`src/rtl/cdb_arbiter_if.sv`:
```
// Writeback request ports and common data bus broadcast, bundled as one interface.
interface cdb_arbiter_if #(
    parameter int NUM_REQ = 4,
    parameter int PTAG_W  = 6,
    parameter int XLEN    = 32,
    parameter int ROB_W   = 4,
    parameter int SRC_W   = $clog2(NUM_REQ)
);
    logic [NUM_REQ-1:0]        req_valid;
    logic [NUM_REQ-1:0]        req_ready;
    logic [NUM_REQ*PTAG_W-1:0] req_ptag;
    logic [NUM_REQ-1:0]        req_has_dst;
    logic [NUM_REQ*XLEN-1:0]   req_data;
    logic [NUM_REQ*ROB_W-1:0]  req_rob_tag;

    logic                      cdb_valid;
    logic                      cdb_wake;
    logic [PTAG_W-1:0]         cdb_tag;
    logic [XLEN-1:0]           cdb_data;
    logic [ROB_W-1:0]          cdb_rob_tag;
    logic [SRC_W-1:0]          cdb_src;

    // Functional units side: offers results, observes grants and the broadcast.
    modport master (
        output req_valid, req_ptag, req_has_dst, req_data, req_rob_tag,
        input  req_ready,
        input  cdb_valid, cdb_wake, cdb_tag, cdb_data, cdb_rob_tag, cdb_src
    );

    // Arbiter side.
    modport slave (
        input  req_valid, req_ptag, req_has_dst, req_data, req_rob_tag,
        output req_ready,
        output cdb_valid, cdb_wake, cdb_tag, cdb_data, cdb_rob_tag, cdb_src
    );
endinterface

```
`src/rtl/cdb_arbiter.sv`:
```
// Round-robin arbiter for the common data bus: grants one writeback port per
// cycle and broadcasts the registered result on the following cycle.
module cdb_arbiter #(
    parameter int NUM_REQ = 4,
    parameter int N_PHYS  = 64,
    parameter int XLEN    = 32,
    parameter int ROB_W   = 4
) (
    input  logic          clk,
    input  logic          reset,
    input  logic          flush,
    cdb_arbiter_if.slave  bus
);
    localparam int PTAG_W = $clog2(N_PHYS);
    localparam int SRC_W  = $clog2(NUM_REQ);

    logic [SRC_W-1:0]   rr_ptr_q, rr_ptr_d;
    logic               cdb_valid_q, cdb_valid_d;
    logic               cdb_has_dst_q, cdb_has_dst_d;
    logic [PTAG_W-1:0]  cdb_tag_q, cdb_tag_d;
    logic [XLEN-1:0]    cdb_data_q, cdb_data_d;
    logic [ROB_W-1:0]   cdb_rob_tag_q, cdb_rob_tag_d;
    logic [SRC_W-1:0]   cdb_src_q, cdb_src_d;

    logic [NUM_REQ-1:0] grant;
    logic               grant_any;
    logic [SRC_W-1:0]   grant_idx;
    logic [SRC_W:0]     scan_idx;
    logic [SRC_W:0]     next_ptr;

    logic [PTAG_W-1:0]  sel_tag;
    logic [XLEN-1:0]    sel_data;
    logic [ROB_W-1:0]   sel_rob_tag;
    logic               sel_has_dst;

    // Grant search: first valid port at or after rr_ptr, modulo NUM_REQ.
    // Depends only on req_valid, rr_ptr, flush and reset, so no ready loop exists.
    always_comb begin
        // NOTE: every variable gets a default before any branch so no latch is inferred.
        grant_any = 1'b0;
        grant_idx = '0;
        scan_idx  = '0;
        for (int k = 0; k < NUM_REQ; k++) begin
            scan_idx = {1'b0, rr_ptr_q} + (SRC_W+1)'(k);
            if (scan_idx >= (SRC_W+1)'(NUM_REQ)) begin
                scan_idx = scan_idx - (SRC_W+1)'(NUM_REQ);
            end
            if (!grant_any && bus.req_valid[scan_idx[SRC_W-1:0]]) begin
                grant_any = 1'b1;
                grant_idx = scan_idx[SRC_W-1:0];
            end
        end
        if (flush || reset) begin
            grant_any = 1'b0;
        end
        grant = '0;
        grant[grant_idx] = grant_any;
    end

    // Payload mux: one-hot OR of the granted port's fields.
    always_comb begin
        sel_tag     = '0;
        sel_data    = '0;
        sel_rob_tag = '0;
        sel_has_dst = 1'b0;
        for (int i = 0; i < NUM_REQ; i++) begin
            if (grant[i]) begin
                sel_tag     = sel_tag     | bus.req_ptag[i*PTAG_W +: PTAG_W];
                sel_data    = sel_data    | bus.req_data[i*XLEN +: XLEN];
                sel_rob_tag = sel_rob_tag | bus.req_rob_tag[i*ROB_W +: ROB_W];
                sel_has_dst = sel_has_dst | bus.req_has_dst[i];
            end
        end
    end

    // Next state: load the winner and advance the pointer past it; otherwise hold.
    always_comb begin
        rr_ptr_d      = rr_ptr_q;
        cdb_valid_d   = grant_any;
        cdb_has_dst_d = cdb_has_dst_q;
        cdb_tag_d     = cdb_tag_q;
        cdb_data_d    = cdb_data_q;
        cdb_rob_tag_d = cdb_rob_tag_q;
        cdb_src_d     = cdb_src_q;
        next_ptr      = {1'b0, grant_idx} + (SRC_W+1)'(1);
        if (next_ptr == (SRC_W+1)'(NUM_REQ)) begin
            next_ptr = '0;
        end
        if (grant_any) begin
            cdb_has_dst_d = sel_has_dst;
            cdb_tag_d     = sel_tag;
            cdb_data_d    = sel_data;
            cdb_rob_tag_d = sel_rob_tag;
            cdb_src_d     = grant_idx;
            rr_ptr_d      = next_ptr[SRC_W-1:0];
        end
    end

    // State register with synchronous reset; outputs come straight from flops.
    always_ff @(posedge clk) begin
        // NOTE: sequential state uses non-blocking assignments so all flops update together.
        if (reset) begin
            rr_ptr_q      <= '0;
            cdb_valid_q   <= 1'b0;
            cdb_has_dst_q <= 1'b0;
            cdb_tag_q     <= '0;
            cdb_data_q    <= '0;
            cdb_rob_tag_q <= '0;
            cdb_src_q     <= '0;
        end else begin
            rr_ptr_q      <= rr_ptr_d;
            cdb_valid_q   <= cdb_valid_d;
            cdb_has_dst_q <= cdb_has_dst_d;
            cdb_tag_q     <= cdb_tag_d;
            cdb_data_q    <= cdb_data_d;
            cdb_rob_tag_q <= cdb_rob_tag_d;
            cdb_src_q     <= cdb_src_d;
        end
    end

    assign bus.req_ready   = grant;
    assign bus.cdb_valid   = cdb_valid_q;
    assign bus.cdb_wake    = cdb_valid_q & cdb_has_dst_q;
    assign bus.cdb_tag     = cdb_tag_q;
    assign bus.cdb_data    = cdb_data_q;
    assign bus.cdb_rob_tag = cdb_rob_tag_q;
    assign bus.cdb_src     = cdb_src_q;
endmodule
```
`src/flat_wrapper.sv`:
```
// flat-port wrapper written by rule: the top's interface ports become plain ports
module cdb_arbiter_flat 
#(
    parameter int NUM_REQ = 4,
    parameter int N_PHYS  = 64,
    parameter int XLEN    = 32,
    parameter int ROB_W   = 4
)
  (clk, reset, flush, bus_req_valid, bus_req_ptag, bus_req_has_dst, bus_req_data, bus_req_rob_tag, bus_req_ready, bus_cdb_valid, bus_cdb_wake, bus_cdb_tag, bus_cdb_data, bus_cdb_rob_tag, bus_cdb_src);
  cdb_arbiter_if #(.NUM_REQ(NUM_REQ), .XLEN(XLEN), .ROB_W(ROB_W)) bus_i ();
  input  logic clk;
  input  logic reset;
  input  logic flush;
  input wire logic [$bits(bus_i.req_valid)-1:0] bus_req_valid;
  input wire logic [$bits(bus_i.req_ptag)-1:0] bus_req_ptag;
  input wire logic [$bits(bus_i.req_has_dst)-1:0] bus_req_has_dst;
  input wire logic [$bits(bus_i.req_data)-1:0] bus_req_data;
  input wire logic [$bits(bus_i.req_rob_tag)-1:0] bus_req_rob_tag;
  output wire logic [$bits(bus_i.req_ready)-1:0] bus_req_ready;
  output wire logic [$bits(bus_i.cdb_valid)-1:0] bus_cdb_valid;
  output wire logic [$bits(bus_i.cdb_wake)-1:0] bus_cdb_wake;
  output wire logic [$bits(bus_i.cdb_tag)-1:0] bus_cdb_tag;
  output wire logic [$bits(bus_i.cdb_data)-1:0] bus_cdb_data;
  output wire logic [$bits(bus_i.cdb_rob_tag)-1:0] bus_cdb_rob_tag;
  output wire logic [$bits(bus_i.cdb_src)-1:0] bus_cdb_src;
  assign bus_i.req_valid = bus_req_valid;
  assign bus_i.req_ptag = bus_req_ptag;
  assign bus_i.req_has_dst = bus_req_has_dst;
  assign bus_i.req_data = bus_req_data;
  assign bus_i.req_rob_tag = bus_req_rob_tag;
  assign bus_req_ready = bus_i.req_ready;
  assign bus_cdb_valid = bus_i.cdb_valid;
  assign bus_cdb_wake = bus_i.cdb_wake;
  assign bus_cdb_tag = bus_i.cdb_tag;
  assign bus_cdb_data = bus_i.cdb_data;
  assign bus_cdb_rob_tag = bus_i.cdb_rob_tag;
  assign bus_cdb_src = bus_i.cdb_src;
  cdb_arbiter #(.NUM_REQ(NUM_REQ), .N_PHYS(N_PHYS), .XLEN(XLEN), .ROB_W(ROB_W)) u_core (.clk(clk), .reset(reset), .flush(flush), .bus(bus_i));
endmodule
```
`config.mk`:
```
export PLATFORM = ihp-sg13g2
export DESIGN_NAME = cdb_arbiter_flat
export DESIGN_NICKNAME = d
export VERILOG_FILES = /design/src/rtl/cdb_arbiter_if.sv /design/src/rtl/cdb_arbiter.sv /design/src/flat_wrapper.sv
export SDC_FILE = /design/constraint.sdc
export NUM_CORES = 1
export LEC_CHECK = 0
export BUFFER_PORTS_ARGS = -buffer_cell sg13g2_buf_4
export CAP_MARGIN = 20
export CORE_UTILIZATION = 41
export CTS_BUF_LIST = sg13g2_buf_16
export DETAILED_ROUTE_END_ITERATION = 8
export PLACE_DENSITY = 0.79
export SYNTH_ARGS = -nofsm -noshare
export SYNTH_HDL_FRONTEND = slang
export SYNTH_SLANG_ARGS = --single-unit
```
`constraint.sdc`:
```
create_clock -name clk -period 1.07 [get_ports clk]
set_input_delay 0.0535 -clock clk [delete_from_list [all_inputs] [get_ports clk]]
set_output_delay 0.0535 -clock clk [all_outputs]
set_load 0.05 [all_outputs]
```
[Yosys cells after proc, flatten, opt, wreduce, memory -nomap -nowiden]
Index checks and enable logic that the tools add are counted.
W data, S select, Z words.
Word-level totals
  logic and storage cells: 88
  input port bits: 179
  flip-flop bits (word level): 48
Cells by class
  reduce and logical (&&, ||, !) cells: 8
  add/sub/neg operators: 8
  bitwise operators: 14
  $lt $le $gt $ge: 10
  mux-type cells: 40
  equal/unequal tests: 1
Operator list (count)
  $mux W32: 4
  $or A32 B32 Y32: 3
  $mux W6: 4
  $mux W2: 9
  $or A6 B6 Y6: 3
  $mux W4: 4
  $lt A2 B3 Y1 const B: 5
  $mux W1: 14
  $or A4 B4 Y4: 3
  $ge A3 B3 Y1 const B: 3
  $bmux W1 S2: 4
  $sub A2 B1 Y2 const B: 4
  $add A2 B1 Y3 const B: 2
  $add A2 B2 Y3 const B: 2
  $and A4 B4 Y4: 1
  $logic_and A1 B1 Y1: 4
  $eq A3 B3 Y1 const B: 1
  $ge A2 B3 Y1 const B: 1
  $logic_not A1 Y1: 3
  $or A1 B1 Y1: 3
  $demux W1 S2: 1
  $ge A2 B1 Y1 const B: 1
  $and A1 B1 Y1: 1
  $logic_or A1 B1 Y1: 1

[Logic depth before layout (Yosys ltp)]
Gate-level depths: netlist (run 1).
  depth in word-level cells: 26
  depth in mapped cells: 8

[Worst setup path after synthesis (run 1)]
No wires, ideal clock.
  path type: register to output
  from: register u_core.rr_ptr_q[0]
  to: output bus_req_ready[1]
  stages on the path, launching flop included: 7
  path slack: -0.350 ns
  arrival time: 1.366 ns
  data required time: 1.016 ns
  path through: dfrbpq_1 -> nor2b_1 -> nor4_1 -> a21oi_2 -> buf_4 -> buf_2 -> nor4_1
On the way
  word-level cells in the longest chain between the ends: 19
  elaborated cells on any way between the ends: 44
  classes of those cells: 7 x add/sub; 6 x order compare; 23 x mux; 1 x bitwise; 7 x reduce/logical
RTL lines
  from (decl): RTL line cdb_arbiter.sv:17  | logic [SRC_W-1:0] rr_ptr_q, rr_ptr_d;
  from (signal assigned): RTL line cdb_arbiter.sv:111  | rr_ptr_q <= rr_ptr_d;
  branches (longest 18 deep; another with $add A2 B1 Y3)
  $and A4 B4 Y4 (no source line) (*)
  to (decl): RTL line flat_wrapper.sv:19  | output wire logic [$bits(bus_i.req_ready)-1:0] bus_req_ready;
Every way passes the cells marked *. The select of a mux whose other input is x is not followed.

[Final worst setup path (run 1)]
  from: register u_core.rr_ptr_q[0]
  to: register u_core.cdb_data_q[10] (netlist: u_core.bus.cdb_data[10])
On the way
  word-level cells in the longest chain between the ends: 26
  elaborated cells on any way between the ends: 51
  classes of those cells: 7 x add/sub; 6 x order compare; 27 x mux; 4 x bitwise; 7 x reduce/logical
RTL lines
  branches (longest 26 deep; another with $add A2 B1 Y3)
  to (signal assigned): RTL line cdb_arbiter.sv:115  | cdb_data_q <= cdb_data_d;
  to (decl): RTL line cdb_arbiter.sv:21  | logic [XLEN-1:0] cdb_data_q, cdb_data_d;
Several ways; the timed one is not identified. The select of a mux whose other input is x is not followed.
A chain may end at the register's enable or synchronous reset.

==> reports/metrics.cfg, run 1 <==
[clocking]
cts_buffer_depth = 2
cts_tree = built
cts_max_level = 3
clk_latency_ns = 0.16
cts_buffers = 9
cts-root-buf = buf_16
ctsHoldBuffers = 0
cts_sinks = 48
clk_pin_slew_ns = 0.02

[die]
start_util = 0.417
tap_cells = 0
coreArea_um2 = 13800
die_w_um = 154
io_pins = 229
fp-row-count = 31
dieArea_um2 = 23600
die-height_um = 154

[critical_path]
crit_chain = inv_2 > a221oi_1 > a21o_2 > buf_16 > buf_16 > mux4_1 > nand2_1 > a21oi_1
r2r_start = u_core.rr_ptr_q[0]
cp_max_fo = 8
max_stage_delay_ns = 0.22
reg2reg_slack_ns = -0.20
startpoint = u_core.rr_ptr_q[0]
r2r_cells = 8
cp-start-kind = flop
worstPathArrival_ns = 1.30
r2r-end = u_core.bus.cdb_data[10]
crit_path_end_kind = flop
crit_top_cell = buf_16
crit_path_end = u_core.bus.cdb_data[10]
slowest_stage = mux4_1
critical_path_class = reg -> reg
critical_path_required_ns = 1.10

[sta]
slew_headroom = 0.912
tightest_slew_ns = 0.220
finalCritPeriodShare = 1.19
setup_viol = 49
setup_slack_ns = -0.199
drv_fanout = 0
period_needed_ns = 1.27
fmax_mhz = 788
hold_viol = 0
drv_slew = 0
clock_skew_ns = 0.00182
rsz0062_at_grt = true

[routing]
dr.pass1.iters = 5
avgRoutedWirePerCell_um = 30.5
drtIter0Drc = 184
via_per_inst = 5.38
drc = 0
dr_total_vias = 3423
drt-total-wl_mm = 19.4
ant_nets = 0

[global_routing]
grt_max_degree = 9
overflow = 0
antenna_found_initial = 0
grt.total_usage = 0.108
grt_pass1_vias = 3695
grt_first_pass_wirelength_mm = 28.2

[placement]
place_ws_ns = -0.152
numPortBuffers = 228
dp_hpwl_mm = 16.5
dp.cells = 610
gp_congestion = 0.623

[yosys]
synth_ff_type = dfrbpq_1
yosysUniqueCellTypes = 29
netlist.top_cell.by_area = dfrbpq_1
syn_inst = 293
synth_top_area_share = 0.407
synth_seq_cells = 48
yosys.area_share.simple = 0.161
yosysSeqAreaShare = 0.407
synth_comb_area_leader = multiplexers
muxShareOfSynthArea = 0.256
ys_warn_count = 1
synth_xor_area_frac = 0.00251
synth_compound_area_frac = 0.102
synth_area_leaders = dfrbpq_1, mux4_1, nand2_1
netlist_area_um2 = 5780
synth_area_per_cell_um2 = 19.7

[pwr]
leakagePower_nw = 304
ir_worst_vdd_uv = 15700
power_density_nw_per_um2 = 610

[run]
cap_violations = 0

[final_layout]
fin_util = 0.804
layout.nets = 810
drive_above_1_share = 0.552
synthToLayoutAreaGrowth_pct = 92.7
n_antenna_cell = 0
final_cells = 636

[outcome]
violations = setup timing
outcome = finished with violations

[min_path]
holdCritStartpoint = bus_req_has_dst[1]
min_path_type = in -> reg

through the flow:
stage          hold slack [ns]  setup TNS (ns)  instance area, um^2  total power [mW]
6_report                0.0612           -6.64                11100              6.79
5_1_grt                 0.0550           -9.19                11100              7.01
4_1_cts                 0.0513           -5.52                10700              6.65
3_5_place_dp             0.230           -5.46                10100              4.75
3_3_place_gp             0.225           -3.72                10100              4.70
2_1_floorplan            0.159           -1.70                 6180              3.85
registers in the layout, indices dropped and copies added, names as in the netlist:
register / count
u_core.bus.cdb_valid: 1
u_core.bus.cdb_src: 2
u_core.bus.cdb_tag: 6
u_core.bus.cdb_data: 32
u_core.rr_ptr_q: 2
u_core.bus.cdb_rob_tag: 4
u_core.cdb_has_dst_q: 1
worst min-delay path by stage:
stage,slack [ns],end,depth (start not counted)
detailed placement,0.23,u_core.bus.cdb_data[21],3
global placement,0.23,u_core.bus.cdb_data[13],3
finish,0.06,u_core.cdb_has_dst_q,3
global route,0.06,u_core.cdb_has_dst_q,3
CTS,0.05,u_core.bus.cdb_tag[5],3
floorplan,0.16,u_core.bus.cdb_data[13],2
logic make-up after synthesis:
group	count (synthesis)
DFF	48
xor gates and xnor gates	1
and+or+nand+nor	112
AOI/OAI and AO/OA	58
other	1
buffers and inverters	30
muxes	43
timing repair:
item / 4_1_cts / 5_1_grt
pin swaps: 15 / 14
endpoints found under the setup margin: 49 / 50
setup buffers: 4 / 7
resized for setup: 30 / 56
area by class of cell:
cell class | count | area, um^2
timing repair buffer | 307 | 4660
clock buffer | 9 | 408
multi-input combinational | 214 | 3300
fill | 513 | 2710
sequential | 48 | 2360
inverter | 3 | 18.1
clock inverter | 7 | 38.1
tie | 48 | 348
cell usage after synthesis (2+ instances only):
master and count:
a21oi_1 45, a221oi_1 9, and3_1 2, and4_1 8, buf_1 15, buf_16 4
buf_2 5, buf_4 2, dfrbpq_1 48, inv_1 3, mux2_1 8, mux4_1 35
nand2_1 79, nor2_1 9, nor2b_1 2, nor3_1 2, nor4_1 4, or2_1 2
per-layer routing:
layer / GRT usage / wire length (um)
Metal4: 0.00253 / 556
Metal5: 0 / 0
Metal3: 0.152 / 7700
Metal2: 0.295 / 11100
power by group:
part,total [mW],internal [mW],switching (mW)
sequential,2.71,2.65,0.0630
combinational,2.26,1.34,0.923
clock,1.81,1.24,0.568
worst max-delay path, delay by kind of cell (launching register included):
| kind | cells | cell delay, ns |
|---|---|---|
| AO/OA/AOI/OAI | 3 | 0.43 |
| buffers and inverters | 3 | 0.23 |
| flip-flops | 1 | 0.20 |
| multiplexers | 1 | 0.22 |
| AND/OR/NAND/NOR | 1 | 0.06 |
placed cells by master (no fill, tap or decap), types with 9 or more instances in the layout:
master / n
a21oi_1: 20
a21oi_2: 26
a221oi_1: 9
buf_1: 33
buf_16: 19
buf_2: 11
buf_4: 232
buf_8: 21
dfrbpq_1: 46
inv_1: 9
mux4_1: 35
nand2_1: 52
nand2_2: 27
tiehi: 48
Power figures use the tool's default switching activity.
==> inputs of run 2 (changes only) <==
--- a/config.mk
+++ b/config.mk
@@ -7,6 +7,7 @@
 export LEC_CHECK = 0
 export BUFFER_PORTS_ARGS = -buffer_cell sg13g2_buf_4
 export CAP_MARGIN = 20
+export CORE_ASPECT_RATIO = 0.7
 export CORE_UTILIZATION = 41
 export CTS_BUF_LIST = sg13g2_buf_16
 export DETAILED_ROUTE_END_ITERATION = 8
==> constraint.sdc (replaced) <==
create_clock -name clk -period 1.07 [get_ports clk]
set_input_delay 0.0535 -clock clk [delete_from_list [all_inputs] [get_ports clk]]
set_output_delay 0.0535 -clock clk [all_outputs]
set_load 0.02 [all_outputs]
==> run 2 against run 1 <==
Net effect: the flow still finishes with violations (setup timing); final cell count down 1.1%; sequential power is essentially flat; via count grew 1.7%; die area increased by 0.56%; sequential share of layout area increased by 0.43 points; routed wire length is 5.1% higher; critical path type unchanged; highest routed layer is now Metal5.
==> reports/metrics.cfg, run 2 (synthesized netlist as in run 1, its figures left out) <==
[min_path]
hold_depth = 3  ; unchanged
min_path_type = in -> reg

[clocking]
clk_pin_slew_ns = 0.02  ; about the same
cts_max_level = 3  ; unchanged
ctsHoldBuffers = 0  ; unchanged
cts-root-buf = buf_16
cts_tree = built
cts_sinks = 48  ; unchanged
cts_buffers = 9  ; unchanged
cts_buffer_depth = 2  ; unchanged
clk_latency_ns = 0.16  ; about the same

[routing]
wl_metal3_mm = 8.80  ; +14%
dr.pass1.iters = 4  ; -1
routed-wl-metal4_um = 635  ; +14%
drt-total-wl_mm = 20.4  ; +5.1%
wl_metal2_mm = 10.9  ; -1.9%
avgRoutedWirePerCell_um = 32.4  ; +6.2%
dr_total_vias = 3482  ; +1.7%
drtIter0Drc = 178  ; -3.3%
ant_nets = 0  ; unchanged
via_per_inst = 5.54  ; +2.9%
drc = 0  ; unchanged

[critical_path]
critical_path_class = reg -> reg
cp-start-kind = flop
worstPathArrival_ns = 1.30  ; about the same
r2r_cells = 8  ; unchanged
max_stage_delay_ns = 0.23  ; about the same
slowest_stage = mux4_1
crit_chain = nand2_2 > a221oi_1 > a21o_2 > buf_8 > buf_16 > mux4_1 > nand2_1 > a21oi_1
crit_path_end_kind = flop
critical_path_required_ns = 1.10  ; about the same
cp_max_fo = 8  ; unchanged

[die]
start_util = 0.433  ; +0.0157
die-height_um = 134  ; -13%
dieArea_um2 = 23800  ; +0.56%
die_w_um = 177  ; +15%
coreArea_um2 = 13300  ; -3.6%
fp-row-count = 25  ; -19%
io_pins = 229  ; unchanged
tap_cells = 0  ; unchanged

[final_layout]
final_cell_area_um2 = 10900  ; -2.0%
layout_commonest_cell = buf_4
synthToLayoutAreaGrowth_pct = 88.9
layout.nets = 803  ; -0.86%
largest_reg_flops = 32  ; unchanged
drive_above_1_share = 0.548  ; -0.00340
final_cell_mix = buf_4, nand2_1, tiehi
n_antenna_cell = 0  ; unchanged
fin_util = 0.818  ; +0.0137

[pwr]
leakagePower_nw = 282  ; -7.2%
p_total_mw = 6.57  ; -3.2%
ir_worst_vdd_uv = 6860  ; -56%
power_density_nw_per_um2 = 602  ; -1.2%

[sta]
drv_slew = 0  ; unchanged
setup_viol = 51  ; +4.1%
setup_slack_ns = -0.198  ; +0.000765 ns
drv_fanout = 0  ; unchanged
hold_viol = 0  ; unchanged
fmax_mhz = 789  ; about the same
period_needed_ns = 1.27  ; -0.000765 ns
tightest_slew_ns = 0.295  ; +0.0749 ns
rsz0062_at_grt = true
clock_skew_ns = 0.00332  ; +0.00150 ns
tns_ns = -7.69  ; -1.06 ns
hold_ws_ns = 0.0645  ; +0.00328 ns
slew_headroom = 0.883  ; -0.0299
finalCritPeriodShare = 1.18  ; about the same

[global_routing]
grt_pass1_vias = 3758  ; +1.7%
antenna_found_initial = 0  ; unchanged
grt_max_degree = 9  ; unchanged
grt_first_pass_wirelength_mm = 28.5  ; +1.2%
overflow = 0  ; unchanged
grt.total_usage = 0.109  ; +0.000881

[outcome]
outcome = finished with violations
violations = setup timing

[placement]
gp_congestion = 0.613  ; -1.6%
numPortBuffers = 228  ; unchanged
placed_cell_area_um2 = 9810  ; -2.6%
dp_hpwl_mm = 16.5  ; about the same

[run]
cap_violations = 0  ; unchanged

[run 2: changes by cell type in the layout (fill, tap and decap cells not counted), sizes merged]
cell	delta
buf	-7
[run 2: timing repair]
action                     in CTS  in global routing
resized for setup              36                 57
setup buffers                  12                  4
hold endpoints to repair        0                  0
pin swaps                      13                 19
setup endpoints to repair      50                 51
[run 2: cell type report]
type                            count  area [um^2]
Inverter                            3         21.8
Sequential cell                    48         2360
Tie cell                           48          348
Timing Repair Buffer              300         4450
Multi-Input combinational cell    214         3290
Clock buffer                        9          408
Fill cell                         485         2430
Clock inverter                      7         38.1
[run 2: final timing paths]
kind / slack [ns] / to / start
setup reg to reg: -0.20 / u_core.bus.cdb_data[0] / u_core.rr_ptr_q[1]
hold reg to reg: 0.30 / u_core.bus.cdb_data[2] / u_core.bus.cdb_data[2]
hold / removal: 0.06 / u_core.bus.cdb_data[13] / bus_req_data[45]
setup / recovery: -0.20 / u_core.bus.cdb_data[0] / u_core.rr_ptr_q[1]
[run 2: worst max-delay path, delay by kind of cell, from the launching register on]
family | cells | cell delay [ns]
AOI/OAI and AO/OA | 3 | 0.42
buffers and inverters | 2 | 0.20
DFF | 1 | 0.19
muxes | 1 | 0.23
and+or+nand+nor | 2 | 0.09
[run 2: routing by layer]
metal | GRT usage | up-vias | share of wire
Metal5 | 0 | - | 0.00059
Metal4 | 0.00252 | 2 | 0.031
Metal3 | 0.172 | 83 | 0.43
Metal2 | 0.272 | 1617 | 0.54
Metal1 | - | 1780 | -
[run 2: power by group]
group	internal (mW)	switching [mW]	total, mW
Clock	1.24	0.570	1.81
Combinational	1.28	0.764	2.05
Sequential	2.65	0.0655	2.71
[run 2: per-stage QoR]
stage          setup slack, ns  cells
3_3_place_gp            -0.128    603
4_1_cts                 -0.204    629
2_1_floorplan          -0.0435    340
5_1_grt                 -0.293    629
3_5_place_dp            -0.238    603
6_report                -0.198    629
==> inputs of run 3 (changes only) <==
--- a/config.mk
+++ b/config.mk
@@ -5,13 +5,14 @@
 export SDC_FILE = /design/constraint.sdc
 export NUM_CORES = 1
 export LEC_CHECK = 0
-export BUFFER_PORTS_ARGS = -buffer_cell sg13g2_buf_4
+export BUFFER_PORTS_ARGS = -buffer_cell sg13g2_buf_2
 export CAP_MARGIN = 20
 export CORE_ASPECT_RATIO = 0.7
 export CORE_UTILIZATION = 41
 export CTS_BUF_LIST = sg13g2_buf_16
 export DETAILED_ROUTE_END_ITERATION = 8
 export PLACE_DENSITY = 0.79
+export SETUP_SLACK_MARGIN = 0.3
 export SYNTH_ARGS = -nofsm -noshare
 export SYNTH_HDL_FRONTEND = slang
 export SYNTH_SLANG_ARGS = --single-unit
==> run 3 against run 2 <==
Net effect: the flow still finishes with violations (setup timing); maximum frequency down 3.7%; clock-buffer cell count unchanged; total power down 3.4%; sequential cell count unchanged; critical path type unchanged; highest routed layer is now Metal4.
==> reports/metrics.cfg, run 3 (synthesized netlist as in run 1, its figures left out) <==
[pwr]
power_density_nw_per_um2 = 649  ; +7.7%
leakagePower_nw = 314  ; +11%
ir_worst_vdd_uv = 15400  ; +120%
p_total_mw = 6.35  ; -3.4%

[final_layout]
largest_reg_flops = 32  ; unchanged
drive_above_1_share = 0.550  ; +0.00151
layout.nets = 814  ; +1.4%
layout_commonest_cell = buf_2
final_cells = 640  ; +1.7%
final_cell_mix = buf_2, nand2_1, tiehi
n_antenna_cell = 0  ; unchanged
synthToLayoutAreaGrowth_pct = 69.6
fin_util = 0.734  ; -0.0837

[critical_path]
cp_max_fo = 5  ; -3
r2r_cells = 8  ; unchanged
crit_path_end_kind = flop
worstPathArrival_ns = 1.35  ; +0.05 ns
critical_path_class = reg -> reg
crit_buf_inv = 2  ; unchanged
critical_path_required_ns = 1.10  ; about the same
crit_path_end = u_core.bus.cdb_tag[2]
r2r_start = u_core.rr_ptr_q[1]
crit_family = compound AO/OA/AOI/OAI gates
startpoint = u_core.rr_ptr_q[1]
crit_chain = nand2_2 > a221oi_1 > a21o_2 > buf_8 > buf_8 > mux4_1 > nand2_2 > a21oi_2
cp_num_cells = 8  ; unchanged
max_stage_delay_ns = 0.23  ; about the same
cp-start-kind = flop
slowest_stage = a221oi_1
r2r-end = u_core.bus.cdb_tag[2]
reg2reg_slack_ns = -0.25  ; -0.05 ns

[die]
tap_cells = 0  ; unchanged
die_w_um = 177  ; unchanged
die-height_um = 134  ; unchanged
io_pins = 229  ; unchanged
fp-row-count = 25  ; unchanged
dieArea_um2 = 23800  ; unchanged
start_util = 0.433  ; unchanged
coreArea_um2 = 13300  ; unchanged

[clocking]
cts_tree = built
cts_buffers = 9  ; unchanged
clk_latency_ns = 0.16  ; about the same
ctsHoldBuffers = 0  ; unchanged
cts_sinks = 48  ; unchanged
clk_pin_slew_ns = 0.02  ; about the same
cts_max_level = 3  ; unchanged
cts_buffer_depth = 2  ; unchanged
cts-root-buf = buf_16

[outcome]
outcome = finished with violations
violations = setup timing

[placement]
gp_congestion = 0.618  ; +0.83%
dp.cells = 612  ; +1.5%
numPortBuffers = 228  ; unchanged
dp_hpwl_mm = 16.1  ; -2.1%

[sta]
finalCritPeriodShare = 1.23  ; +0.0457
setup_slack_ns = -0.247  ; -0.0489 ns
fmax_mhz = 759  ; -3.7%
hold_viol = 0  ; unchanged
setup_viol = 51  ; unchanged
rsz0062_at_grt = true
clock_skew_ns = 0.00180  ; -0.00152 ns
drv_slew = 0  ; unchanged
period_needed_ns = 1.32  ; +0.0489 ns
slew_headroom = 0.902  ; +0.0195
drv_fanout = 0  ; unchanged
hold_ws_ns = 0.0623  ; -0.00218 ns
tightest_slew_ns = 0.246  ; -0.0489 ns

[routing]
dr.pass1.iters = 4  ; unchanged
drt-total-wl_mm = 19.3  ; -5.2%
avgRoutedWirePerCell_um = 30.2  ; -6.8%
drc = 0  ; unchanged
via_per_inst = 5.44  ; -1.8%
ant_nets = 0  ; unchanged
drtIter0Drc = 196  ; +10%
dr_total_vias = 3479  ; -0.086%

[min_path]
min_path_type = in -> reg

[global_routing]
antenna_found_initial = 0  ; unchanged
grt_first_pass_wirelength_mm = 27.8  ; -2.5%
grt_max_degree = 9  ; unchanged
overflow = 0  ; unchanged
grt.total_usage = 0.105  ; -0.00365
grt_pass1_vias = 3736  ; -0.59%

[run]
cap_violations = 0  ; unchanged

[run 3: cell types whose count changed in the layout (fill, tap and decap cells not counted), moves of 4 or more]
cell / before / now
buf_16: 17 / 13
buf_8: 16 / 27
buf_2: 17 / 241
buf_4: 231 / 9
[run 3: area by class of cell]
type                       instances  area, um^2
clock buffer                       9         408
clock inverter                     7        38.1
fill                             597        3540
inverter                           3        20.0
multi-input combinational        214        3270
sequential                        48        2360
tie                               48         348
timing repair buffer             311        3350
[run 3: per-layer routing]
metal | wire length, um | vias to the layer above | part of all wire | track usage
Metal1 | - | 1807 | - | -
Metal2 | 10600 | 1595 | 0.55 | 0.268
Metal3 | 8240 | 77 | 0.43 | 0.164
Metal4 | 528 | 0 | 0.027 | 0
Metal5 | 0 | - | 0 | 0
[run 3: worst min path at each step]
| stage | from | endpoint | slack, ns | cells after the start |
|---|---|---|---|---|
| after floorplan | bus_req_data[45] | u_core.bus.cdb_data[13] | 0.16 | 2 |
| after global placement | bus_req_data[41] | u_core.bus.cdb_data[9] | 0.22 | 3 |
| after detailed placement | bus_req_rob_tag[7] | u_core.bus.cdb_rob_tag[3] | 0.23 | 3 |
| after CTS | bus_req_rob_tag[7] | u_core.bus.cdb_rob_tag[3] | 0.05 | 3 |
| after global routing | bus_req_rob_tag[7] | u_core.bus.cdb_rob_tag[3] | 0.06 | 3 |
| final | bus_req_rob_tag[7] | u_core.bus.cdb_rob_tag[3] | 0.06 | 3 |
[run 3: stage by stage]
| step | setup TNS, ns | setup slack, ns | area (um^2) |
|---|---|---|---|
| 2_1_floorplan | -1.41 | -0.0435 | 6170 |
| 3_3_place_gp | -4.25 | -0.120 | 8790 |
| 3_5_place_dp | -6.44 | -0.171 | 8800 |
| 4_1_cts | -6.56 | -0.163 | 9590 |
| 5_1_grt | -12.94 | -0.289 | 9790 |
| 6_report | -10.32 | -0.247 | 9790 |
[run 3: report_power, final]
part           switching [mW]  internal, mW  total, mW
sequential             0.0568          2.65       2.71
clock                   0.574          1.24       1.82
combinational           0.739          1.09       1.83
total                    1.37          4.98       6.35
[run 3: worst register-to-register path: stages (launching register included)]
cell and delay (ns):
dfrbpq_2 0.19, nand2_2 0.06, a221oi_1 0.23, a21o_2 0.18, buf_8 0.10, buf_8 0.08
mux4_1 0.23, nand2_2 0.05, a21oi_2 0.06
[run 3: timing repair]
| item | 4_1_cts | 5_1_grt |
|---|---|---|
| gates resized for setup | 42 | 33 |
| setup endpoints to repair | 52 | 52 |
| setup buffers | 7 | 5 |
| gates cloned | 0 | 0 |
| pin swaps | 22 | 14 |
